### src/rtl/axis_window_mean_pkg.sv
// Shared DSP helpers for the averaging stages: sample type, log2 and accumulator sizing.
// No logic here; only types and constant functions.
// Used at elaboration time to size adders, accumulators and counters.
package axis_window_mean_pkg;

  localparam int DEFAULT_SAMPLE_WIDTH = 16;

  typedef logic signed [DEFAULT_SAMPLE_WIDTH-1:0] int_t;

  // Ceiling log2; exact for powers of two, log2(1) = 0.
  function automatic int log2(input int n);
    int r;
    r = 0;
    for (int i = 0; i < 31; i++) begin
      if ((1 << i) < n) r = i + 1;
    end
    return r;
  endfunction

  // Accumulator width that cannot overflow for a full window of full-scale samples.
  function automatic int acc_width(input int sample_width, input int parallel_samples,
                                   input int max_window_log2);
    return sample_width + log2(parallel_samples) + max_window_log2;
  endfunction

endpackage

### src/rtl/axis_window_mean_parallel_sum.sv
// Registered signed sum of PARALLEL_SAMPLES packed samples, reusable by averaging stages.
// Latency: one cycle from en to sum.
// Backpressure: none internally; the sum register only updates while en is high.
module axis_window_mean_parallel_sum
  import axis_window_mean_pkg::*;
#(
  parameter int SAMPLE_WIDTH     = 16,
  parameter int PARALLEL_SAMPLES = 2,
  localparam int SUM_W           = SAMPLE_WIDTH + log2(PARALLEL_SAMPLES)
) (
  input  logic                                     clk,
  input  logic                                     reset,
  input  logic                                     en,
  input  logic [SAMPLE_WIDTH*PARALLEL_SAMPLES-1:0] samples,
  output logic signed [SUM_W-1:0]                  sum
);

  logic signed [SUM_W-1:0] sum_comb;

  // Sign-extend every lane to the growth width and add them all.
  always_comb begin
    sum_comb = '0;
    for (int i = 0; i < PARALLEL_SAMPLES; i++) begin
      sum_comb = sum_comb + SUM_W'($signed(samples[i*SAMPLE_WIDTH +: SAMPLE_WIDTH]));
    end
  end

  // Capture the lane sum on each enabled cycle.
  always_ff @(posedge clk) begin
    if (reset) begin
      sum <= '0;
    end else if (en) begin
      sum <= sum_comb;
    end
  end

endmodule

### src/rtl/axis_window_mean.sv
// Windowed mean power: sums 2^win beats of squared samples and emits sum >>> (win + log2(P)).
// Latency: final beat of a window accepted at cycle t gives data_out_valid at t+2.
// Backpressure: data_in_ready = ~(data_out_valid & ~data_out_ready); the whole pipe holds on stall.
module axis_window_mean
  import axis_window_mean_pkg::*;
#(
  parameter int SAMPLE_WIDTH     = 16,
  parameter int PARALLEL_SAMPLES = 2,
  parameter int MAX_WINDOW_LOG2  = 16
) (
  input  logic                                     clk,
  input  logic                                     reset,
  input  logic [$clog2(MAX_WINDOW_LOG2+1)-1:0]     window_log2,
  input  logic                                     data_in_valid,
  output logic                                     data_in_ready,
  input  logic [SAMPLE_WIDTH*PARALLEL_SAMPLES-1:0] data_in_data,
  input  logic                                     data_in_last,
  output logic                                     data_out_valid,
  input  logic                                     data_out_ready,
  output logic [SAMPLE_WIDTH-1:0]                  data_out_data,
  output logic                                     data_out_last
);

  localparam int L2P     = log2(PARALLEL_SAMPLES);
  localparam int SUM_W   = SAMPLE_WIDTH + L2P;
  localparam int ACC_W   = acc_width(SAMPLE_WIDTH, PARALLEL_SAMPLES, MAX_WINDOW_LOG2);
  localparam int WIN_W   = $clog2(MAX_WINDOW_LOG2 + 1);
  localparam int CNT_W   = (MAX_WINDOW_LOG2 > 0) ? MAX_WINDOW_LOG2 : 1;
  localparam int SHIFT_W = $clog2(ACC_W + 1);

  // Frame boundaries come from the window counter, not from tlast.
  logic unused_last;
  assign unused_last = data_in_last;

  logic stall;
  logic accept;

  logic [WIN_W-1:0] win_q;
  logic [WIN_W-1:0] win_new;
  logic [WIN_W-1:0] win_eff;
  logic [CNT_W-1:0] beat_cnt;
  logic [CNT_W-1:0] end_cnt;
  logic             beat_end;

  logic                    s1_valid;
  logic                    s1_end;
  logic [WIN_W-1:0]        s1_win;
  logic signed [SUM_W-1:0] s1_sum;

  logic signed [ACC_W-1:0] acc;
  logic signed [ACC_W-1:0] s1_ext;
  logic signed [ACC_W-1:0] total;
  logic signed [ACC_W-1:0] shifted;
  logic [SHIFT_W-1:0]      shift;

  assign stall          = data_out_valid & ~data_out_ready;
  assign data_in_ready  = ~stall & ~reset;
  assign accept         = data_in_valid & data_in_ready;
  assign data_out_last  = 1'b0;

  // Window length in force for the beat on the input: a fresh clamped value at window start,
  // otherwise the value latched when the current window began.
  always_comb begin
    win_new = window_log2;
    if (window_log2 > WIN_W'(MAX_WINDOW_LOG2)) win_new = WIN_W'(MAX_WINDOW_LOG2);
    win_eff  = (beat_cnt == '0) ? win_new : win_q;
    end_cnt  = ~({CNT_W{1'b1}} << win_eff);
    beat_end = (beat_cnt == end_cnt);
  end

  axis_window_mean_parallel_sum #(
    .SAMPLE_WIDTH    (SAMPLE_WIDTH),
    .PARALLEL_SAMPLES(PARALLEL_SAMPLES)
  ) u_parallel_sum (
    .clk    (clk),
    .reset  (reset),
    .en     (accept),
    .samples(data_in_data),
    .sum    (s1_sum)
  );

  // Stage 1 control: beat counting, window latch and end-of-window flag travel with the lane sum.
  always_ff @(posedge clk) begin
    if (reset) begin
      beat_cnt <= '0;
      win_q    <= '0;
      s1_valid <= 1'b0;
      s1_end   <= 1'b0;
      s1_win   <= '0;
    end else if (!stall) begin
      s1_valid <= accept;
      if (accept) begin
        s1_end   <= beat_end;
        s1_win   <= win_eff;
        beat_cnt <= beat_end ? '0 : beat_cnt + 1'b1;
        if (beat_cnt == '0) win_q <= win_new;
      end
    end
  end

  // Final sum of the window and the floor-mean shift by the total sample count.
  always_comb begin
    s1_ext  = ACC_W'(s1_sum);
    total   = acc + s1_ext;
    shift   = SHIFT_W'(s1_win) + SHIFT_W'(L2P);
    shifted = total >>> shift;
  end

  // Stage 2: accumulate, and on window end load the result and restart the accumulator.
  always_ff @(posedge clk) begin
    if (reset) begin
      acc            <= '0;
      data_out_valid <= 1'b0;
      data_out_data  <= '0;
    end else if (!stall) begin
      data_out_valid <= 1'b0;
      if (s1_valid) begin
        if (s1_end) begin
          data_out_data  <= shifted[SAMPLE_WIDTH-1:0];
          data_out_valid <= 1'b1;
          acc            <= '0;
        end else begin
          acc <= total;
        end
      end
    end
  end

endmodule

### config.mk
export PLATFORM = asap7
export DESIGN_NAME = axis_window_mean
export DESIGN_NICKNAME = d
export VERILOG_FILES = /design/src/rtl/axis_window_mean_pkg.sv /design/src/rtl/axis_window_mean_parallel_sum.sv /design/src/rtl/axis_window_mean.sv
export SDC_FILE = /design/constraint.sdc
export NUM_CORES = 1
export LEC_CHECK = 0
export ABC_AREA = 1
export ABC_CLOCK_PERIOD_IN_PS = 1010
export BUFFER_PORTS_ARGS = -buffer_cell BUFx4_ASAP7_75t_R
export CELL_PAD_IN_SITES_DETAIL_PLACEMENT = 1
export CELL_PAD_IN_SITES_GLOBAL_PLACEMENT = 1
export CORE_MARGIN = 1.5
export CORE_UTILIZATION = 41
export CORNER = BC
export CTS_CLUSTER_DIAMETER = 25
export CTS_CLUSTER_SIZE = 12
export DETAILED_ROUTE_END_ITERATION = 8
export GPL_ROUTABILITY_DRIVEN = 0
export PLACE_DENSITY = 0.71
export SYNTH_ARGS = -nofsm -noshare
export SYNTH_HDL_FRONTEND = slang
export SYNTH_SLANG_ARGS = --single-unit
### constraint.sdc
# times in ps, capacitances in fF
create_clock -name clk -period 1010 [get_ports clk]
set_input_delay 101 -clock clk [delete_from_list [all_inputs] [get_ports clk]]
set_output_delay 101 -clock clk [all_outputs]
set_load 1 [all_outputs]
==> impl_metrics.toml, run 1 <==
[status]
status = "complete, no violations"

[power]
swShare = 0.412
cellPowerDensity_nw_per_um2 = 3040
switchingPower_w = 0.000212
ir_worst_vdd_v = 0.00102
power_frac_seq = 0.300
total_power_w = 0.000514
combPwrFrac = 0.486
p_int_w = 0.000302
power_leakage_nw = 107
pwr-share-clk = 0.214

[finish]
nets = 1516
utilization = 0.433
area_delta_synth_final_pct = 4.75
filler_cell_count = 2615
most-common-layout-cells = "200 x INVx1, 180 x AOI21x1, 173 x NOR2x1, 165 x OAI21x1, 147 x NAND2x1"
drive_above_1_share = 0.213
final_common_cell = "INVx1"
num_antenna_cells = 0

[yosys]
syn-num-nets = 1504
ys_async_sr_fraction = 0
synth_area_um2 = 162
synthCells = 1454
netlist-cell-type-count = 46
yosysTopAreaCell = "DFFHQNx1"
synth_warnings = 1
synthTopCellsByArea = "DFFHQNx1 16%, AOI21x1 13%, OAI21x1 12%"
yosys_most_used_dff = "DFFHQNx1"
synth_top_area_share = 0.162
syn_avg_cell_area_um2 = 0.111
synth-seq-area-share = 0.162
ys_seq_elements = 90

[worst_setup_path]
path_max_fanout = 39
critical_path_class = "reg2reg"
start_kind = "register"
worstReg2RegStart = "s1_win[0]"
critPathLaunch = "s1_win[0]"
crit_path_end_kind = "register"
cp_data_arrival_time_ps = 565
worst_ep_required_time_ps = 1052

[cts]
cts_sinks = 90
cts_max_level = 3
cts_buffer_depth = 2
postCtsSetupBuffers = 0
clk_pin_slew_worst_paths_ps = 24
cts_buffers = 9
cts_root_buf = "BUFx4"
tritoncts = "built"
cts_resized = 0
cts_hold_buf = 0
worstSkewPairLatency_ps = 54

[route]
vias = 11900
dr.pass1.iters = 4
finalWirelength_um = 3770
ant_nets = 0
drt_iter0_drc = 183
wire_per_inst_um = 2.33
routed_via_density = 7.33
drc_errors = 0

[sta]
worstMarginPinSlew_ps = 250
drv_slew = 0
hold_violations = 0
setup_viol = 0
fmax_mhz = 1910
maxSlewHeadroom = 0.217
period_needed_ps = 522
hold_slack_ps = 45.4
fin_crit_sh = 0.517
fin_skew_ps = 5.47
setup_tns_ps = 0
rsz0062_at_grt = "false"

[global_route]
track_usage = 0.0880
grt_max_degree = 40
grt_pass1_wl_um = 5990
grt.overflow.total = 0
grt_pass1_vias = 11600

[placed_design]
portBuffers = 58
dp_hpwl_um = 3120

[job]
maxCapViolCount = 0

[min_path]
hold_path.class = "reg2reg"
min_from = "u_parallel_sum.sum[15]"

[floorplanning]
num_rows = 73
start_util = 0.414
die_h_um = 22.9
die_area_um2 = 522
pin_count = 61
die_width_um = 22.9
coreArea_um2 = 391
## cell type report
| class | count | area, um^2 | area share |
|---|---|---|---|
| clock inverters | 3 | 0.277 | 0.00164 |
| repair buffers | 61 | 6.18 | 0.0365 |
| multi-input cells | 1095 | 121 | 0.715 |
| flip-flops and latches | 90 | 26.2 | 0.155 |
| tie cells | 1 | 0.0437 | 0.000258 |
| well taps | 146 | 4.26 | 0.0252 |
| clock buffers | 13 | 2.06 | 0.0121 |
| inverters | 208 | 9.23 | 0.0545 |
## path summary, 6_finish.rpt
path                                 end  slack, ps  cells past startpoint
hold / removal    u_parallel_sum.sum[15]         45                      1
setup / recovery        data_out_data[1]        488                     11
hold reg to reg   u_parallel_sum.sum[15]         45                      1
setup reg to reg        data_out_data[1]        488                     11
## state kept, by name, indices dropped and copies added (netlist names)
name                cells
acc                    33
s1_win                  5
beat_cnt               16
s1_valid                1
data_out_data          16
u_parallel_sum.sum     17
s1_end                  1
data_out_valid          1
## worst max-delay path, cell delays in order, from the launching register on
cell and delay [ps]:
DFFHQNx1 38, BUFx3 40, INVx2 84, AO21x1 39, AND2x2 54, INVx1 137
OAI21x1 25, NAND2x1 23, NOR2x1 11, NOR2x1 17, NOR3x1 15, AOI21x1 10
## per-stage QoR
stage / cell area [um^2] / instances / setup slack, ps
CTS: 169 / 1617 / 469
global placement: 167 / 1601 / 474
floorplan: 162 / 1454 / 602
global route: 169 / 1617 / 453
finish: 169 / 1617 / 488
detailed placement: 167 / 1601 / 472
## per-layer routing
| layer | track usage | part of all wire | vias to the layer above | routed length, um |
|---|---|---|---|---|
| M1 | - | - | 4787 | - |
| M3 | 0.191 | 0.51 | 365 | 1940 |
| M4 | 0.0189 | 0.055 | 56 | 206 |
| M7 | 0 | 0 | - | 0 |
| M5 | 0.0180 | 0.021 | 0 | 78 |
| M2 | 0.195 | 0.41 | 6651 | 1550 |
| M6 | 0 | 0 | 0 | 0 |
## power by group through the flow
stage	logic (W)	clock network (W)	registers, W
2_1_floorplan	0.000223	0	0.000156
4_1_cts	0.000251	0.000112	0.000154
5_1_grt	0.000261	0.000116	0.000155
3_5_place_dp	0.000250	0	0.000160
6_report	0.000250	0.000110	0.000154
3_3_place_gp	0.000249	0	0.000160
## logic make-up (layout without fill, tap and decap cells)
logic type,count (synthesis),after routing,synth area share
xor+xnor,88,88,0.0875
buf+inv,268,285,0.0887
simple gates,463,463,0.275
flops,90,90,0.162
fa+ha+maj,9,9,0.0109
compound gates,535,535,0.375
other cells,1,1,0.000271
## cells in the mapped netlist (2+ instances only)
cell type and count:
AND2x2 62, AND2x4 2, AND3x1 10, AND4x1 4, AO21x1 77, AO221x1 4
AO22x1 19, AO32x1 17, AOI211x1 2, AOI21x1 180, AOI221x1 2, AOI22x1 2
BUFx2 45, BUFx3 5, BUFx4 2, BUFx5 2, BUFx6f 4, DFFHQNx1 90
FAx1 8, INVx1 201, INVx2 6, NAND2x1 147, NAND2x2 4, NAND3x1 25
NOR2x1 173, NOR2x2 14, NOR3x1 12, OA21x2 51, OA22x2 2, OAI21x1 165
OAI22x1 12, OR2x2 3, OR3x1 4, XNOR2x2 25, XOR2x1 2, XOR2x2 61
Power figures use the tool's default switching activity.
==> run 2, diff against run 1 <==
ABC_CLOCK_PERIOD_IN_PS = 430   (was 1010)
PLACE_DENSITY = 0.74   (was 0.71)
clock period = 430 ps   (was 1010 ps; I/O delays follow)
==> run 2 against run 1 <==
Routed wire length down 0.34%. Worst hold slack got worse by 29 ps. Final cell count grew 0.62%. Setup slack worse by 410 ps. Maximum frequency grew 49%. Power rose by 130%. Global-route usage fell by 0.089 points. Flip-flop and latch count stayed put. Register-to-register slack lost 410 ps. Die area unchanged. Sequential share of layout area is essentially flat. Via count grew 0.95%. Largest power group unchanged.
==> impl_metrics.toml, run 2 (same netlist as run 1, synthesis figures left out) <==
[floorplanning]
num_rows = 73
pin_count = 61
die_width_um = 22.9
die_h_um = 22.9
die_area_um2 = 522
coreArea_um2 = 391
start_util = 0.414

[finish]
reg_top3 = "acc (33), u_parallel_sum.sum (17)"
drive_above_1_share = 0.218
area_delta_synth_final_pct = 5.08
regMostFlops = "acc"
most-common-layout-cells = "200 x INVx1, 180 x AOI21x1, 173 x NOR2x1, 165 x OAI21x1, 147 x NAND2x1"
final_cells = 1627
num_antenna_cells = 0
final_common_cell = "INVx1"
largest_reg_flops = 33
nets = 1527
utilization = 0.435

[power]
p_int_w = 0.000669
combPwrFrac = 0.507
pwr-share-clk = 0.184
cellPowerDensity_nw_per_um2 = 6850
ir_worst_vdd_v = 0.00195
power_leakage_nw = 108
total_power_w = 0.00116
swShare = 0.425
power_frac_seq = 0.309
switchingPower_w = 0.000493

[route]
ant_nets = 0
wire_per_inst_um = 2.31
wl_m2_um = 1520
routed_via_density = 7.36
finalWirelength_um = 3760
vias = 12000
drc_errors = 0
wl_m4_um = 194
dr.pass1.iters = 4
m3_length_um = 1990
drt_iter0_drc = 154

[worst_setup_path]
cp_data_arrival_time_ps = 392
critical_path_class = "reg2reg"
worst_path_most_repeated_cell = "NOR2x1"
crit_chain = "AND4x1 > NAND2x2 > NOR2x2 > NAND2x2 > OA21x2 > NOR2x2 > NAND2x2 > OA21x2 > NOR2x1 > NOR2x1 > NOR2x1 > NAND3x1 > OAI21x1 > BUFx3 > NOR2x1"
crit_buf_inv = 1
path_max_fanout = 15
critPathMaxStageDelay_ps = 61
start_kind = "register"
cp_top_family = "simple AND/OR/NAND/NOR gates"
slowest_stage = "DFFHQNx1"
worst_ep_required_time_ps = 471
crit_path_end_kind = "register"

[min_path]
hold_path.class = "in2reg"

[sta]
fin_crit_sh = 0.815
worstMarginPinSlew_ps = 143
fmax_mhz = 2850
rsz0062_at_grt = "false"
setup_viol = 0
period_needed_ps = 351
fin_skew_ps = 3.91
hold_violations = 0
maxSlewHeadroom = 0.552
setup_tns_ps = 0
drv_slew = 0
timing.final.ws_setup_ps = 79.4

[placed_design]
portBuffers = 58
dp_hpwl_um = 3120
place_worst_setup_slack_ps = 50.1
dp_cells = 1612

[global_route]
grt_max_degree = 39
grt.overflow.total = 0
track_usage = 0.0871
grt_pass1_vias = 11500
grt_pass1_wl_um = 5920

[cts]
tritoncts = "built"
worstSkewPairLatency_ps = 52
clk_pin_slew_worst_paths_ps = 21
cts_buffers = 9
cts_resized = 0
cts_buffer_depth = 2
postCtsSetupBuffers = 0
cts_max_level = 3
cts_hold_buf = 0
cts_root_buf = "BUFx4"
cts_sinks = 90

[status]
status = "complete, no violations"

[job]
maxCapViolCount = 0
[run 2: stage by stage]
stage	area (um^2)	hold slack (ps)
floorplan	162	40.5
global placement	168	44.0
detailed placement	168	45.1
CTS	170	12.3
global route	170	11.6
finish	170	16.4
[run 2: final timing paths]
path	from	to	slack, ps	depth (start not counted)
setup reg to reg	beat_cnt[0]	beat_cnt[2]	79	15
hold / removal	data_in_data[16]	u_parallel_sum.sum[0]	16	3
hold reg to reg	u_parallel_sum.sum[15]	u_parallel_sum.sum[15]	45	1
setup / recovery	beat_cnt[0]	beat_cnt[2]	79	15
[run 2: tightest hold or removal path, stage by stage]
cell     delay [ps]
BUFx4            15
XNOR2x2          17
AOI21x1           6
[run 2: routing by layer]
metal | share of wire | GRT usage
M2 | 0.40 | 0.195
M3 | 0.53 | 0.193
M4 | 0.052 | 0.0147
M5 | 0.014 | 0.0153
M6 | 0 | 0
M7 | 0 | 0
[run 2: final cells by class]
class	count	area, um^2
fill	2658	221
multi-input combinational	1095	121
sequential	90	26.2
inverter	208	9.23
timing repair buffer	72	7.26
tap	146	4.26
clock buffer	12	1.55
clock inverter	3	0.248
tie	1	0.0437
[run 2: power groups by stage]
| stage | Clock (W) | Combinational (W) | Sequential [W] |
|---|---|---|---|
| 4_1_cts | 0.000220 | 0.000591 | 0.000359 |
| 2_1_floorplan | 0 | 0.000523 | 0.000366 |
| 6_report | 0.000214 | 0.000589 | 0.000359 |
| 3_3_place_gp | 0 | 0.000586 | 0.000371 |
| 3_5_place_dp | 0 | 0.000590 | 0.000372 |
| 5_1_grt | 0.000230 | 0.000616 | 0.000360 |
